**src/rtl/iter_shifter_pkg.sv**
```systemverilog
// -----------------------------------------------------------------------------
// iter_shifter_pkg
// Shared definitions for the iterative shifter: operation encodings, FSM state
// encoding and a helper that decides whether an operation code is executable
// in the current build.
//
// Build option: ITER_SHIFTER_ROTATE_EN
//   defined   -> ROR/ROL codes are executable operations
//   undefined -> ROR/ROL codes behave like the reserved codes (operand passes
//                through unchanged)
// -----------------------------------------------------------------------------
package iter_shifter_pkg;

    localparam int MODE_W = 3;

    // Operation codes carried on the mode input; 101-111 are reserved.
    typedef enum logic [MODE_W-1:0] {
        MODE_SLL = 3'b000,
        MODE_SRL = 3'b001,
        MODE_SRA = 3'b010,
        MODE_ROR = 3'b011,
        MODE_ROL = 3'b100
    } mode_e;

    // Controller states; busy is asserted only in ST_SHIFT.
    typedef enum logic [1:0] {
        ST_IDLE  = 2'd0,
        ST_SHIFT = 2'd1,
        ST_DONE  = 2'd2
    } state_e;

    // True when the code selects an operation that actually moves bits.
    function automatic logic mode_is_valid(input logic [MODE_W-1:0] m);
`ifdef ITER_SHIFTER_ROTATE_EN
        return (m <= MODE_ROL);
`else
        return (m <= MODE_SRA);
`endif
    endfunction

endpackage

```
**src/rtl/iter_shifter_if.sv**
```systemverilog
// -----------------------------------------------------------------------------
// iter_shifter_if
// Request/result bundle of the iterative shifter.
//   start  : request, sampled only while the shifter is not busy
//   mode   : operation code (see iter_shifter_pkg::mode_e)
//   shamt  : shift/rotate distance, unsigned, $clog2(WIDTH) bits
//   din    : operand
//   busy   : operation in progress
//   done   : one-cycle pulse, dout holds the result
//   dout   : result register
// Modports: master = requester, slave = shifter.
// -----------------------------------------------------------------------------
interface iter_shifter_if
    import iter_shifter_pkg::*;
#(
    parameter int WIDTH = 32
);
    localparam int SW = $clog2(WIDTH);

    logic              start;
    logic [MODE_W-1:0] mode;
    logic [SW-1:0]     shamt;
    logic [WIDTH-1:0]  din;
    logic              busy;
    logic              done;
    logic [WIDTH-1:0]  dout;

    modport master (
        output start, mode, shamt, din,
        input  busy, done, dout
    );

    modport slave (
        input  start, mode, shamt, din,
        output busy, done, dout
    );

endinterface

```
**src/rtl/iter_shifter_shift_step.sv**
```systemverilog
// -----------------------------------------------------------------------------
// shift_step
// Purely combinational single-bit step of the selected operation.
//   mode : operation code
//   d    : current value
//   q    : value after one 1-bit step (unchanged for non-executable codes)
// Build option ITER_SHIFTER_ROTATE_EN adds the rotate steps; without it the
// rotate codes fall through to the pass-through default.
// -----------------------------------------------------------------------------
module shift_step
    import iter_shifter_pkg::*;
#(
    parameter int WIDTH = 32
) (
    input  logic [MODE_W-1:0] mode,
    input  logic [WIDTH-1:0]  d,
    output logic [WIDTH-1:0]  q
);

    always_comb begin
        q = d;
        case (mode)
            MODE_SLL: q = {d[WIDTH-2:0], 1'b0};
            MODE_SRL: q = {1'b0, d[WIDTH-1:1]};
            MODE_SRA: q = {d[WIDTH-1], d[WIDTH-1:1]};
`ifdef ITER_SHIFTER_ROTATE_EN
            MODE_ROR: q = {d[0], d[WIDTH-1:1]};
            MODE_ROL: q = {d[WIDTH-2:0], d[WIDTH-1]};
`endif
            default:  q = d;
        endcase
    end

endmodule

```
**src/rtl/iter_shifter.sv**
```systemverilog
// -----------------------------------------------------------------------------
// iter_shifter
// Iterative shifter/rotator: one bit position per clock, so a shift by N takes
// N cycles in SHIFT regardless of WIDTH.
//   clk  : clock, rising edge
//   rst  : synchronous, active-high reset
//   bus  : iter_shifter_if.slave (start/mode/shamt/din in, busy/done/dout out)
// Build option ITER_SHIFTER_ROTATE_EN enables ROR/ROL; otherwise those codes
// are treated as reserved and the operand is returned unchanged.
// -----------------------------------------------------------------------------
module iter_shifter
    import iter_shifter_pkg::*;
#(
    parameter int WIDTH = 32
) (
    input  logic          clk,
    input  logic          rst,
    iter_shifter_if.slave bus
);

    localparam int SW = $clog2(WIDTH);

    state_e            state_q, state_d;
    logic [WIDTH-1:0]  dout_q, dout_d;
    logic [SW-1:0]     cnt_q, cnt_d;
    logic [MODE_W-1:0] mode_q, mode_d;
    logic [WIDTH-1:0]  step_out;
    logic              accept;

    shift_step #(.WIDTH(WIDTH)) u_step (
        .mode (mode_q),
        .d    (dout_q),
        .q    (step_out)
    );

    // A request is only seen outside SHIFT, so inputs cannot disturb a
    // running operation.
    assign accept = bus.start && (state_q != ST_SHIFT);

    always_ff @(posedge clk) begin
        if (rst) begin
            state_q <= ST_IDLE;
            dout_q  <= '0;
            cnt_q   <= '0;
            mode_q  <= '0;
        end else begin
            state_q <= state_d;
            dout_q  <= dout_d;
            cnt_q   <= cnt_d;
            mode_q  <= mode_d;
        end
    end

    // Zero-distance and non-executable requests skip SHIFT entirely.
    always_comb begin
        state_d = state_q;
        case (state_q)
            ST_IDLE, ST_DONE: begin
                if (accept) begin
                    if ((bus.shamt != '0) && mode_is_valid(bus.mode))
                        state_d = ST_SHIFT;
                    else
                        state_d = ST_DONE;
                end else begin
                    state_d = ST_IDLE;
                end
            end
            ST_SHIFT: begin
                if (cnt_q == SW'(1))
                    state_d = ST_DONE;
            end
            default: state_d = ST_IDLE;
        endcase
    end

    // Datapath: load on accept, step once per SHIFT cycle, otherwise hold.
    always_comb begin
        dout_d = dout_q;
        cnt_d  = cnt_q;
        mode_d = mode_q;
        if (accept) begin
            dout_d = bus.din;
            cnt_d  = bus.shamt;
            mode_d = bus.mode;
        end else if (state_q == ST_SHIFT) begin
            dout_d = step_out;
            cnt_d  = cnt_q - SW'(1);
        end
    end

    always_comb begin
        bus.busy = (state_q == ST_SHIFT);
        bus.done = (state_q == ST_DONE);
        bus.dout = dout_q;
    end

endmodule

```
**src/flat_wrapper.sv**
```systemverilog
// flat-port wrapper written by rule: the top's interface ports become plain ports
module iter_shifter_flat import iter_shifter_pkg::*;
#(
    parameter int WIDTH = 32
)
  (clk, rst, bus_start, bus_mode, bus_shamt, bus_din, bus_busy, bus_done, bus_dout);
  iter_shifter_if #(.WIDTH(WIDTH)) bus_i ();
  input  logic clk;
  input  logic rst;
  input wire logic [$bits(bus_i.start)-1:0] bus_start;
  input wire logic [$bits(bus_i.mode)-1:0] bus_mode;
  input wire logic [$bits(bus_i.shamt)-1:0] bus_shamt;
  input wire logic [$bits(bus_i.din)-1:0] bus_din;
  output wire logic [$bits(bus_i.busy)-1:0] bus_busy;
  output wire logic [$bits(bus_i.done)-1:0] bus_done;
  output wire logic [$bits(bus_i.dout)-1:0] bus_dout;
  assign bus_i.start = bus_start;
  assign bus_i.mode = bus_mode;
  assign bus_i.shamt = bus_shamt;
  assign bus_i.din = bus_din;
  assign bus_busy = bus_i.busy;
  assign bus_done = bus_i.done;
  assign bus_dout = bus_i.dout;
  iter_shifter #(.WIDTH(WIDTH)) u_core (.clk(clk), .rst(rst), .bus(bus_i));
endmodule
```
**config.mk**
```make
export PLATFORM = ihp-sg13g2
export DESIGN_NAME = iter_shifter_flat
export DESIGN_NICKNAME = d
export VERILOG_FILES = /design/src/rtl/iter_shifter_pkg.sv /design/src/rtl/iter_shifter_if.sv /design/src/rtl/iter_shifter_shift_step.sv /design/src/rtl/iter_shifter.sv /design/src/flat_wrapper.sv
export SDC_FILE = /design/constraint.sdc
export NUM_CORES = 1
export LEC_CHECK = 0
export BUFFER_PORTS_ARGS = -buffer_cell sg13g2_buf_2
export CELL_PAD_IN_SITES_DETAIL_PLACEMENT = 1
export CELL_PAD_IN_SITES_GLOBAL_PLACEMENT = 2
export CORE_MARGIN = 20
export CORE_UTILIZATION = 37
export DETAILED_ROUTE_END_ITERATION = 7
export GPL_TIMING_DRIVEN = 0
export PLACE_DENSITY = 0.92
export SLEW_MARGIN = 10
export SYNTH_ARGS = -nofsm -noshare
export SYNTH_HDL_FRONTEND = slang
export SYNTH_SLANG_ARGS = --single-unit
```
**constraint.sdc**
```tcl
create_clock -name clk -period 2.1 [get_ports clk]
set_input_delay 0.105 -clock clk [delete_from_list [all_inputs] [get_ports clk]]
set_output_delay 0.105 -clock clk [all_outputs]
set_load 0.01 [all_outputs]
```
-- Yosys cells after proc, flatten, opt, wreduce, memory -nomap -nowiden
Index checks and enable logic that the tools add are counted.
- RAM bits: 0
- output and inout port bits: 34
- register bits after elaboration: 42
- latch bits: 0
- bits in read-only memories: 0
- bits of input ports: 43
- logic and storage cells: 35
- memories kept: 0
- reduce and logical (&&, ||, !) cells: 11
- order comparisons: 1
- muxes and demuxes: 9
- multipliers: 0
- div/mod/pow operators: 0
- shift operators: 0
- eq/ne operators: 8
- $add $sub $neg: 1
- bitwise gates (word level): 0
- operators by type and width (operator ; number):
    $pmux W32 S3 ; 1
    $mux W32 ; 2
    $mux W5 ; 2
    $mux W2 ; 3
    $ne A2 B1 Y1 const B ; 3
    $eq A5 B1 Y1 const B ; 1
    $reduce_bool A5 Y1 ; 1
    $sub A5 B1 Y5 const B ; 1
    $pmux W2 S2 ; 1
    $reduce_bool A4 Y1 ; 1
    $eq A3 B1 Y1 const B ; 1
    $eq A3 B2 Y1 const B ; 1
    $le A3 B2 Y1 const B ; 1
    $logic_not A3 Y1 ; 1
    $reduce_and A3 Y1 ; 1
    $reduce_bool A3 Y1 ; 1
    $eq A2 B1 Y1 const B ; 1
    $eq A2 B2 Y1 const B ; 1
    $logic_and A1 B1 Y1 ; 2
    $logic_not A2 Y1 ; 1
    $reduce_and A2 Y1 ; 1
    $reduce_bool A2 Y1 ; 1
    $reduce_or A2 Y1 ; 1

-- Logic depth before layout (Yosys ltp)
Gate-level depths: netlist of run 1.
- depth after elaboration: 5
- depth in mapped cells: 7

-- By module
Synthesis of run 1 repeated with hierarchy kept, for this count alone.
- cell total of the unflattened synthesis: 389
- area total of the unflattened synthesis: 6135.7 sq um
- modules (own cells, without submodules) (module ; times used ; area an instance (sq um) ; cells each):
    iter_shifter ; 1 ; 4202.1 ; 240
    shift_step ; 1 ; 1933.7 ; 149

-- Least setup slack after synthesis of run 1
Ideal clock, no wire load.
- kind: register to register
- start: reg u_core.mode_q[1]
- end: reg u_core.dout_q[10] (netlist: u_core.bus.dout[10])
- arrival: 0.782 ns
- buffers on the path: 1
- library setup time: 0.125 ns
- required time: 1.975 ns
- period minus slack after synthesis: 0.907 ns
- stages on the path, launching flop included: 6
- setup slack: 1.193 ns
- cells stage by stage: dfrbpq_1 xor2_1 nand2b_2 buf_4 a221oi_1 o21ai_1
- word-level cells in the longest chain between the ends: 4
- elaborated cells between the ends (all ways): 8
- classes of those cells: eq/ne (2); mux (3); reduce/logical (3)
- RTL lines (item ; line ; text):
    start: declaration ; iter_shifter.sv:26 ; logic [MODE_W-1:0] mode_q, mode_d;
    start signal: assignment ; iter_shifter.sv:50 ; mode_q <= mode_d;
    $eq A3 B2 Y1, or another cell as far along ; iter_shifter_shift_step.sv:22 ; case (mode)
    $pmux W32 S3 ; iter_shifter_shift_step.sv:22 ;
    $mux W32 ; iter_shifter.sv:85 ; end else if (state_q == ST_SHIFT) begin
    $mux W32 ; iter_shifter.sv:81 ; if (accept) begin
    end signal: assignment ; iter_shifter.sv:48 ; dout_q <= dout_d;
    end: declaration ; iter_shifter.sv:24 ; logic [WIDTH-1:0] dout_q, dout_d;
Parallel ways exist; a longest one is shown, timed or not. The select of a mux whose other input is x is not followed.
A chain may end at the register's enable or synchronous reset.

-- Final worst setup path of run 1
- start: reg u_core.mode_q[1]
- end: reg u_core.dout_q[5] (netlist: u_core.bus.dout[5])
Same word-level chain as after synthesis.

==> PnR_summary.wiki, run 1 <==
{| class="wikitable"
! Metric !! Value
|-
| Run status || complete, no violations
|-
| Hold path cells || 3
|-
| Area taken by flip-flops and latches || 0.00206 sq mm
|-
| Die extent in x || 158 um
|-
| Rel. slew slack || 90.8%
|-
| Max-cap violation count || 0
|-
| Floorplan die area || 0.0248 sq mm
|-
| IO Port Bufs || 74
|-
| Worst Hold Launch || bus_mode[0]
|-
| Worst reg2reg path startpoint || u_core.mode_q[1]
|-
| Cells resized by post-CTS repair || 0
|-
| DRC violations left || 0
|-
| Number of cell instances on the worst register-to-register path || 6
|-
| Setup TNS Final || 0 ns
|-
| Number of buffers created by CTS || 9
|-
| Root buffer cell || buf_4
|-
| Final hold viol count || 0
|-
| Worst-skew pair later-pin latency || 0.23 ns
|-
| Gr ovfl total || 0
|-
| Worst hold-check path type || in -> reg
|-
| Kind of launch point of the worst setup path || flop
|-
| Post-DR vias/cell || 5.99
|-
| Maximum number of buffers from clock root to sink || 2
|-
| Clock H-tree levels || 3
|-
| Weighted congestion at the end of routability-driven global placement || 0.514
|-
| Element type at the critical path end || flop
|-
| Footprint of the multi-input gates || 0.00262 sq mm
|-
| Area overhead of the layout relative to synthesis || 27.2%
|-
| Count of hold buffers inserted by post-cts repair || 0
|-
| Arrival time of data at the critical path endpoint || 1.36 ns
|-
| Post-DP HPWL || 11300 um
|-
| Critical path class || reg -> reg
|-
| Endpoint of the worst register-to-register path || u_core.bus.dout[5]
|-
| Pins over their fanout limit || 0
|-
| Worst-Margin Slew || 0.229 ns
|-
| Fin nets || 535
|-
| Most common flop cell mapped by yosys || dfrbpq_1
|-
| Maximum clock frequency || 798 MHz
|-
| Ranking of synthesized cells by instance count || dfrbpq_1, a221oi_1, nand3_1, o21ai_1
|-
| Register clock-pin slew on the reported worst setup and hold paths || 0.04 ns
|-
| Final-report setup violation count || 0
|-
| Setup repair after global routing missed its margin || false
|-
| Clock Skew || 0.00518 ns
|-
| Library cells used by synthesis || 28
|-
| Flop2flop setup slack || 0.85 ns
|-
| Most frequently used cell type in the post-synthesis netlist || dfrbpq_1
|-
| Number of global-route vias before repair || 3192
|-
| Tot Pwr || 0.00192 W
|-
| WHS || 0.0553 ns
|-
| Maximum VDD drop || 3.77 mV
|-
| Worst Path Required || 2.21 ns
|-
| Total of warnings raised by yosys || 1
|-
| Clock sinks || 42
|-
| Mean routed wirelength per cell || 28.0 um
|-
| Synth area leaders || dfrbpq_1, a221oi_1, a21o_1
|-
| Detailed-router iteration count before antenna repair || 4
|-
| DRC violation total after the first TritonRoute iteration || 224
|-
| Max FO, Critical Path || 8
|-
| Fillers || 989
|-
| TritonCTS clock tree || done
|-
| Post-Syn Area per Cell || 15.5 sq um
|-
| Std-Cell Rows || 30
|-
| Total global-route track usage || 7.62%
|-
| Core area || 0.0133 sq mm
|-
| Post-detailed-route count of antenna-violating nets || 0
|-
| Die span in y || 158 um
|-
| Number of antenna violations at the first check in global routing || 0
|-
| Routed WL || 13900 um
|-
| Cell type with the largest total area after synthesis || dfrbpq_1
|-
| Fraction of synthesized cell area taken by the top area cell type || 40.2%
|-
| Min Tclk post-route || 1.25 ns
|-
| IO Count || 77
|-
| Cell count after synthesis || 330
|-
| Leakage power figure || 402 nW
|-
| Post-CTS Setup Bufs || 0
|-
| Proportion of layout cells with a drive suffix above 1 || 21.2%
|-
| Endpoint of the worst hold path || u_core.mode_q[0]
|-
| Final period util || 59.7%
|-
| Initial Utilization || 38.5%
|-
| Sequential fraction of the synthesis area || 40.2%
|-
| Antenna cell count || 0
|-
| Area of placed instances || 0.00634 sq mm
|-
| Flip-flop and latch count after synthesis || 42
|-
| Final max-slew violation count || 0
|-
| Number of well taps || 0
|-
| Pin count of the biggest net entering global routing || 11
|-
| First-pass GRT wire length || 21400 um
|-
| Netlist Area Pre-Place || 0.00511 sq mm
|-
| Post-route design area || 0.00651 sq mm
|-
| Total power divided by cell area || 295 mW/mm^2
|-
| Total via count in the routed design || 2969
|-
| Worst setup path startpoint || u_core.mode_q[1]
|}
[power breakdown]
group	switching, W	total, W	internal, W
logic	0.000197	0.000363	0.000166
registers	0.0000365	0.00119	0.00115
clock network	0.000205	0.000372	0.000166
total	0.000438	0.00192	0.00148
[cell usage in the layout (no fill, tap or decap), drive strengths merged, types with 4 or more instances in the layout]
cell type    n
nand2        8
nor2        10
a21oi       13
o21ai       33
nor2b       31
nand3b      30
buf        157
inv         13
nand3       33
a22oi        4
a221oi      33
tiehi       42
a21o        31
dfrbpq      42
nand2b       4
[metal layers]
metal,global-route usage [%],part of all wire [%],routed length (um),vias up
Metal4,0,1.4,198,2
Metal3,12.0,45,6230,36
Metal5,0,0.13,18,-
Metal2,19.3,54,7460,1377
Metal1,-,-,-,1554
[worst max-delay path: stages (launching register included)]
cell and delay (ns):
dfrbpq_1 0.23, xor2_1 0.21, nand2b_2 0.13, buf_4 0.11
buf_1 0.16, a221oi_1 0.20, o21ai_1 0.10
[worst max-delay path by stage]
stage / to / slack, ns / depth (start not counted)
after detailed placement: u_core.cnt_q[1] / 0.83 / 7
after global placement: u_core.bus.dout[12] / 1.03 / 5
final: u_core.bus.dout[5] / 0.85 / 6
after global routing: u_core.bus.dout[12] / 0.74 / 6
after floorplan: u_core.bus.dout[10] / 1.19 / 5
after CTS: u_core.bus.dout[5] / 0.84 / 6
[kinds of logic (layout without fill, tap and decap cells)]
family | Yosys count | count (layout) | share of synthesized area [%]
AOI/OAI and AO/OA | 114 | 114 | 26.1
xor gates and xnor gates | 1 | 1 | 0.284
buffers and inverters | 45 | 170 | 8.44
DFF | 42 | 42 | 40.2
muxes | 1 | 1 | 0.355
other | 1 | 42 | 0.142
and+or+nand+nor | 126 | 126 | 24.5
[layout make-up]
class,count,share of cell area [%]
Multi-Input combinational cell,242,40.2
Sequential cell,42,31.6
Timing Repair Buffer,110,14.3
Buffer,38,5.99
Tie cell,42,4.68
Clock buffer,9,2.01
Inverter,7,0.641
Clock inverter,6,0.502
[registers in the layout (all words and copies together), names as in the netlist]
register / count
u_core.state_q: 2
u_core.bus.dout: 32
u_core.cnt_q: 5
u_core.mode_q: 3
[through the flow]
stage,util [%],cells,setup WS (ns)
detailed placement,47.7,480,0.828
finish,49.0,496,0.847
global route,49.0,496,0.740
global placement,45.8,445,1.03
floorplan,-,371,1.19
CTS,48.9,495,0.839
Note: power is estimated with default switching activity, not from simulation.
==> inputs of run 2 (changes only) <==
- CORE_UTILIZATION: 37 -> 35
- PLACE_DENSITY: 0.92 -> 0.88
- clock period: 2.1 -> 1.2 ns (I/O delays scaled with it)
==> run 2 against run 1 <==
Non-clock buffer count increased by 5. Die area increased by 4.2%. Clock skew increased by 0.0014 ns. Via count decreased by 0.24%. Global-route usage decreased by 0.11 points. Critical path depth unchanged. First-iteration DRC count decreased by 33%.
==> PnR_summary.wiki, run 2 (same netlist as run 1, synthesis figures left out) <==
{| class="wikitable"
! Metric !! Value
|-
| Run status || complete, no violations
|-
| Post-route design area || 0.00668 sq mm (+2.6%)
|-
| Clock Skew || 0.00659 ns (+0.00141 ns)
|-
| Setup repair after global routing missed its margin || true
|-
| Std-Cell Rows || 31 (+3.3%)
|-
| Worst slack after detailed placement || -0.208 ns (-1.04 ns)
|-
| Switching share of power || 22.7% (-0.087 points)
|-
| DRC violations left || 0 (unchanged)
|-
| WHS || 0.0109 ns (-0.0444 ns)
|-
| Max FO, Critical Path || 8 (unchanged)
|-
| Number of well taps || 0 (unchanged)
|-
| Power Internal || 0.00263 W (+77%)
|-
| Number of antenna violations at the first check in global routing || 0 (unchanged)
|-
| Final period util || 95.6% (+36 points)
|-
| Area of placed instances || 0.00634 sq mm (+0.11%)
|-
| Critical path class || reg -> reg
|-
| Number of buffers created by CTS || 9 (unchanged)
|-
| Maximum clock frequency || 872 MHz (+9.2%)
|-
| Core area || 0.0141 sq mm (+6.3%)
|-
| Max-cap violation count || 0 (unchanged)
|-
| Worst reg2reg path startpoint || u_core.mode_q[0]
|-
| Footprint of the multi-input gates || 0.00262 sq mm (+0.14%)
|-
| Tot Pwr || 0.00340 W (+77%)
|-
| Min Tclk post-route || 1.15 ns (-0.106 ns)
|-
| Routed WL || 14300 um (+3.1%)
|-
| Clk pwr share || 19.1% (-0.2 points)
|-
| Number of cell instances on the worst register-to-register path || 6 (unchanged)
|-
| Final hold viol count || 0 (unchanged)
|-
| Weighted congestion at the end of routability-driven global placement || 0.520 (+1.1%)
|-
| Metal4 Wirelength || 383 um (+93%)
|-
| Initial Utilization || 36.2% (-2.3 points)
|-
| Mean routed wirelength per cell || 28.6 um (+2.1%)
|-
| Number of global-route vias before repair || 3118 (-2.3%)
|-
| Hold path cells || 3 (unchanged)
|-
| Worst Hold Launch || bus_shamt[0]
|-
| Arrival time of data at the critical path endpoint || 1.26 ns (-0.10 ns)
|-
| Area overhead of the layout relative to synthesis || 30.5%
|-
| Total global-route track usage || 7.51% (-0.11 points)
|-
| Final-report setup violation count || 0 (unchanged)
|-
| Area taken by flip-flops and latches || 0.00206 sq mm (+0.18%)
|-
| Register clock-pin slew on the reported worst setup and hold paths || 0.05 ns (about the same)
|-
| Switching power total || 0.000772 W (+76%)
|-
| Post-detailed-route count of antenna-violating nets || 0 (unchanged)
|-
| TritonCTS clock tree || done
|-
| Endpoint of the worst register-to-register path || u_core.bus.dout[7]
|-
| Worst-Margin Slew || 0.194 ns (-0.0358 ns)
|-
| Post-DP HPWL || 11600 um (+2.8%)
|-
| Maximum number of buffers from clock root to sink || 2 (unchanged)
|-
| Portion of total power attributed to combinational logic || 19.8% (+0.9 points)
|-
| Fillers || 1037 (+4.9%)
|-
| Root buffer cell || buf_4
|-
| WL Metal3 || 6370 um (+2.2%)
|-
| Pins over their fanout limit || 0 (unchanged)
|-
| Endpoint of the worst hold path || u_core.cnt_q[0]
|-
| Floorplan die area || 0.0259 sq mm (+4.2%)
|-
| Wire length on Metal2 || 7590 um (+1.8%)
|-
| First-pass GRT wire length || 21800 um (+2.2%)
|-
| Portion of total power attributed to sequential cells || 61.1% (-0.7 points)
|-
| Element type at the critical path end || flop
|-
| Clock H-tree levels || 3 (unchanged)
|-
| Top library cells by usage in the layout, fill and taps aside || buf_2, buf_1, tiehi, dfrbpq_1
|-
| Maximum VDD drop || 5.28 mV (+40%)
|-
| Detailed-router iteration count before antenna repair || 4 (unchanged)
|-
| Flop2flop setup slack || 0.05 ns (-0.79 ns)
|-
| Fin nets || 540 (+0.93%)
|-
| Proportion of layout cells with a drive suffix above 1 || 24.6% (+3.4 points)
|-
| Worst-skew pair later-pin latency || 0.24 ns (about the same)
|-
| Kind of launch point of the worst setup path || flop
|-
| Max FFs per register || 32 (unchanged)
|-
| Setup TNS Final || 0 ns (unchanged)
|-
| IO Port Bufs || 74 (unchanged)
|-
| Rel. slew slack || 92.3% (+1.4 points)
|-
| Die extent in x || 161 um (+2.1%)
|-
| IO Count || 77 (unchanged)
|-
| Clock sinks || 42 (unchanged)
|-
| Gr ovfl total || 0 (unchanged)
|-
| Worst hold-check path type || in -> reg
|-
| Total via count in the routed design || 2962 (-0.24%)
|-
| Leading cell type in the layout, fill and taps excluded || buf_2
|-
| Worst Path Required || 1.31 ns (-0.90 ns)
|-
| Antenna cell count || 0 (unchanged)
|-
| Total power divided by cell area || 509 mW/mm^2 (+72%)
|-
| Die span in y || 161 um (+2.1%)
|-
| DRC violation total after the first TritonRoute iteration || 149 (-33%)
|-
| Pin count of the biggest net entering global routing || 9 (-2)
|-
| Leakage power figure || 448 nW (+11%)
|-
| Final max-slew violation count || 0 (unchanged)
|-
| Post-DR vias/cell || 5.91 (-1.2%)
|-
| Min setup slack post-route || 0.0526 ns (-0.794 ns)
|}
## run 2: changes by cell type in the layout (fill, tap and decap cells not counted), sizes merged
cell,previous run,this run
buf,157,160
dlygate4sd3,0,2
## run 2: what timing repair did
| action | in CTS | in global routing |
|---|---|---|
| pin swaps | 5 | 6 |
| endpoints found under the hold margin | 1 | 1 |
| hold buffers | 1 | 1 |
| gates resized for setup | 12 | 17 |
| endpoints found under the setup margin | 28 | 37 |
| setup buffers | 1 | 2 |
## run 2: how the worst max path moves through the flow
stage	slack (ns)	to	from
2_1_floorplan	0.29	u_core.bus.dout[10]	u_core.mode_q[1]
4_1_cts	0.006	u_core.bus.dout[22]	u_core.mode_q[0]
5_1_grt	-0.02	u_core.bus.dout[22]	u_core.mode_q[0]
6_report	0.05	u_core.bus.dout[7]	u_core.mode_q[0]
3_3_place_gp	0.11	u_core.bus.dout[22]	u_core.mode_q[1]
3_5_place_dp	-0.21	u_core.bus.dout[25]	u_core.state_q[1]
## run 2: power by group through the flow
stage / combinational (W) / sequential [W] / clock, W
after detailed placement: 0.000635 / 0.00210 / 0
after global placement: 0.000583 / 0.00210 / 0
after CTS: 0.000653 / 0.00208 / 0.000672
after global routing: 0.000739 / 0.00209 / 0.000731
after floorplan: 0.000372 / 0.00210 / 0
final: 0.000672 / 0.00208 / 0.000650
## run 2: worst max-delay path: stages (launching register included)
cell,delay [ns]
dfrbpq_2,0.21
xor2_1,0.19
buf_1,0.13
buf_1,0.09
buf_1,0.17
a221oi_1,0.13
o21ai_1,0.10
## run 2: cell type report
| type | count | area share (%) |
|---|---|---|
| Tie cell | 42 | 4.57 |
| Clock inverter | 6 | 0.489 |
| Timing Repair Buffer | 115 | 16.1 |
| Multi-Input combinational cell | 242 | 39.3 |
| Sequential cell | 42 | 30.9 |
| Inverter | 7 | 0.625 |
| Clock buffer | 9 | 1.96 |
| Buffer | 38 | 6.14 |
## run 2: metrics by stage
step / std cells / utilization [%]
after global routing: 501 / 47.3
after CTS: 498 / 46.6
final: 501 / 47.3
after floorplan: 371 / -
after global placement: 445 / 43.1
after detailed placement: 481 / 44.9
## run 2: routing by layer
metal	track usage [%]	part of all wire, %	vias up
Metal3	11.8	44	65
Metal2	19.1	53	1345
Metal1	-	-	1552
Metal4	0	2.7	0
Metal5	0	0	-
==> inputs of run 3 (changes only) <==
- ABC_AREA: default -> 1
- CELL_PAD_IN_SITES_DETAIL_PLACEMENT: 1 -> 0
- CELL_PAD_IN_SITES_GLOBAL_PLACEMENT: 2 -> 1
- CORE_UTILIZATION: 35 -> 42
- PLACE_DENSITY: 0.88 -> 0.89
==> run 3 against run 2 <==
Utilization increased by 9.0 points. Combinational power increased by 49%. Clock-buffer cell count unchanged. First-iteration DRC count increased by 11%. Sequential cell count unchanged. Routed wire length decreased by 9.9%. Highest routed layer is now Metal5. Synthesized area increased by 6.3%. Sequential power increased by 2%. Register-to-register slack improved by 0.02 ns. Final cell count increased by 20%. Synthesized cell count increased by 31%.
==> PnR_summary.wiki, run 3 <==
{| class="wikitable"
! Metric !! Value
|-
| Endpoint of the worst register-to-register path || u_core.bus.dout[17]
|-
| Post-DP HPWL || 10200 um (-12%)
|-
| Worst setup endpoint || u_core.bus.dout[17]
|-
| Detailed-router iteration count before antenna repair || 4 (unchanged)
|-
| Flop2flop setup slack || 0.07 ns (+0.02 ns)
|-
| Worst setup path startpoint || u_core.mode_q[1]
|-
| Die extent in x || 154 um (-4.4%)
|-
| Weighted congestion at the end of routability-driven global placement || 0.492 (-5.3%)
|-
| Cell type with the largest total area after synthesis || dfrbpq_1
|-
| Max-cap violation count || 0 (unchanged)
|-
| Arrival time of data at the critical path endpoint || 1.24 ns (-0.02 ns)
|-
| Clk pwr share || 16.9% (-2.2 points)
|-
| Rel. slew slack || 92.5% (+0.23 points)
|-
| Worst-Margin Slew || 0.188 ns (-0.00566 ns)
|-
| Element type at the critical path end || flop
|-
| Total via count in the routed design || 3134 (+5.8%)
|-
| Register clock-pin slew on the reported worst setup and hold paths || 0.05 ns (about the same)
|-
| Leakage power figure || 366 nW (-18%)
|-
| Worst hold-check path type || in -> reg
|-
| Library cells used by synthesis || 23 (-18%)
|-
| Number of global-route vias before repair || 3268 (+4.8%)
|-
| Post-DR vias/cell || 5.20 (-12%)
|-
| Pin count of the biggest net entering global routing || 9 (unchanged)
|-
| Worst reg2reg path startpoint || u_core.mode_q[1]
|-
| Combinational family with the most area after synthesis || simple AND/OR/NAND/NOR gates
|-
| Ranking of synthesized cells by instance count || nand2_1, nand3_1, inv_1, dfrbpq_1, a21oi_2
|-
| Final period util || 94.2% (-1.4 points)
|-
| Gr ovfl total || 0 (unchanged)
|-
| Run status || complete, no violations
|-
| Most frequently used cell type in the post-synthesis netlist || nand2_1
|-
| Root buffer cell || buf_4
|-
| WL Metal3 || 5330 um (-16%)
|-
| Post-Syn Area per Cell || 12.6 sq um (-19%)
|-
| Min setup slack post-route || 0.0693 ns (+0.0167 ns)
|-
| Antenna cell count || 0 (unchanged)
|-
| Number of antenna violations at the first check in global routing || 0 (unchanged)
|-
| Sequential fraction of the synthesis area || 37.8% (-2.4 points)
|-
| Synth area leaders || dfrbpq_1, nand3_1, nand2_1
|-
| Core area || 0.0124 sq mm (-12%)
|-
| Wire length on Metal2 || 7230 um (-4.8%)
|-
| Simple-Gate Fraction of Synth Area || 40.0% (+15 points)
|-
| Max FO, Critical Path || 8 (unchanged)
|-
| Final hold viol count || 0 (unchanged)
|-
| Power Internal || 0.00280 W (+6.5%)
|-
| Number of cell instances on the worst register-to-register path || 7 (+1)
|-
| Portion of total power attributed to combinational logic || 26.6% (+6.8 points)
|-
| Fraction of the mapped netlist area in compound gates || 11.9% (-14 points)
|-
| Final-report setup violation count || 0 (unchanged)
|-
| Most common flop cell mapped by yosys || dfrbpq_1
|-
| Final max-slew violation count || 0 (unchanged)
|-
| Fraction of synthesized cell area taken by the top area cell type || 37.8% (-2.4 points)
|-
| Number of well taps || 0 (unchanged)
|-
| Die span in y || 154 um (-4.4%)
|-
| Number of buffers created by CTS || 9 (unchanged)
|-
| Post-detailed-route count of antenna-violating nets || 0 (unchanged)
|-
| Metal4 Wirelength || 344 um (-10%)
|-
| Mean routed wirelength per cell || 21.4 um (-25%)
|-
| Routed WL || 12900 um (-9.9%)
|-
| TritonCTS clock tree || done
|-
| Min Tclk post-route || 1.13 ns (-0.0167 ns)
|-
| Critical path class || reg -> reg
|-
| Pins over their fanout limit || 0 (unchanged)
|-
| Worst slack after detailed placement || -0.217 ns (-0.00899 ns)
|-
| Share of the core filled with cells in the final layout || 56.3% (+9.0 points)
|-
| Floorplan die area || 0.0237 sq mm (-8.6%)
|-
| Total power divided by cell area || 539 mW/mm^2 (+5.8%)
|-
| Proportion of layout cells with a drive suffix above 1 || 27.9% (+3.3 points)
|-
| Total global-route track usage || 7.41% (-0.10 points)
|-
| Portion of total power attributed to sequential cells || 56.5% (-4.6 points)
|-
| Maximum number of buffers from clock root to sink || 2 (unchanged)
|-
| Cell count after synthesis || 433 (+31%)
|-
| Max FFs per register || 32 (unchanged)
|-
| Switching share of power || 25.7% (+3.0 points)
|-
| Clock Skew || 0.00447 ns (-0.00213 ns)
|-
| Flip-flop and latch count after synthesis || 42 (unchanged)
|-
| Maximum VDD drop || 12.3 mV (+130%)
|-
| First-pass GRT wire length || 20100 um (-7.9%)
|-
| Initial Utilization || 43.8% (+7.6 points)
|-
| Total of warnings raised by yosys || 1 (unchanged)
|-
| Xor and xnor area share after synthesis || 0% (-0.28 points)
|-
| Area overhead of the layout relative to synthesis || 28.5%
|-
| Post-synthesis mux area share || 0% (-0.35 points)
|-
| Top library cells by usage in the layout, fill and taps aside || nand2_1, buf_2, nand3_1, inv_1, tiehi
|-
| Worst Path Required || 1.31 ns (about the same)
|-
| Netlist Area Pre-Place || 0.00544 sq mm (+6.3%)
|-
| Clock H-tree levels || 3 (unchanged)
|-
| IO Port Bufs || 76 (+2.7%)
|-
| Worst-skew pair later-pin latency || 0.23 ns (about the same)
|-
| DRC violations left || 0 (unchanged)
|-
| Kind of launch point of the worst setup path || flop
|-
| Leading cell type in the layout, fill and taps excluded || nand2_1
|-
| DRC violation total after the first TritonRoute iteration || 166 (+11%)
|-
| Clock sinks || 42 (unchanged)
|-
| Switching power total || 0.000968 W (+25%)
|-
| Std-Cell Rows || 29 (-6.5%)
|-
| Maximum clock frequency || 884 MHz (+1.5%)
|-
| Fin nets || 642 (+19%)
|-
| IO Count || 77 (unchanged)
|}
==> run 3: worst max-delay path, cell delays in order (launching register included) <==
cell      delay [ns]
dfrbpq_1        0.19
nor2_1          0.13
nand2_2         0.12
buf_1           0.12
buf_1           0.15
nand3_1         0.09
nand3_1         0.13
a21oi_2         0.07
==> run 3: timing repair <==
action                                 CTS  global route
pin swaps                                0             3
endpoints found under the hold margin    4             0
gates resized for setup                 16            17
setup endpoints to repair               29            29
setup buffers                            0             7
hold buffers                             1             0
==> run 3: area by class of cell <==
type | instances | area [sq um]
Buffer | 31 | 305
Multi-Input combinational cell | 313 | 2840
Clock inverter | 6 | 32.7
Clock buffer | 9 | 131
Timing Repair Buffer | 114 | 1060
Inverter | 46 | 252
Sequential cell | 42 | 2060
Fill cell | 771 | 5430
Tie cell | 42 | 305
==> run 3: worst min path at each step <==
stage	from	end	slack, ns	depth (start not counted)
floorplan	rst	u_core.cnt_q[1]	0.11	1
global placement	rst	u_core.state_q[0]	0.23	2
detailed placement	rst	u_core.state_q[0]	0.24	2
CTS	bus_mode[0]	u_core.mode_q[0]	0.03	3
global route	bus_mode[0]	u_core.mode_q[0]	0.03	3
finish	bus_mode[1]	u_core.mode_q[1]	0.05	3
==> run 3: power groups by stage <==
stage | Sequential [W] | Combinational [W] | Clock [W]
final | 0.00213 | 0.00100 | 0.000638
after global routing | 0.00214 | 0.00111 | 0.000743
after CTS | 0.00213 | 0.000965 | 0.000666
after detailed placement | 0.00215 | 0.000946 | 0
after global placement | 0.00215 | 0.000897 | 0
after floorplan | 0.00217 | 0.000598 | 0
==> run 3: logic make-up (layout without fill, tap and decap cells) <==
kind of cell	after synthesis	count (layout)
AO/OA/AOI/OAI	53	53
flip-flops	42	42
AND/OR/NAND/NOR	260	260
buffers and inverters	77	206
other	1	42
==> run 3: metal layers <==
metal / vias up / part of all wire, % / GRT usage (%)
Metal4: 4 / 2.7 / 0
Metal3: 70 / 41 / 11.0
Metal1: 1722 / - / -
Metal5: - / 0.11 / 0
Metal2: 1338 / 56 / 19.7
==> run 3: stage by stage <==
step                instances  hold slack (ns)  setup TNS [ns]  area, sq um  total power (W)
floorplan                 474            0.113               0         5740          0.00277
global placement          550            0.230               0         6430          0.00304
detailed placement        580            0.236           -4.48         6640          0.00310
CTS                       596           0.0313               0         6870          0.00376
global route              603           0.0276       -0.000879         6990          0.00399
finish                    603           0.0468               0         6990          0.00377
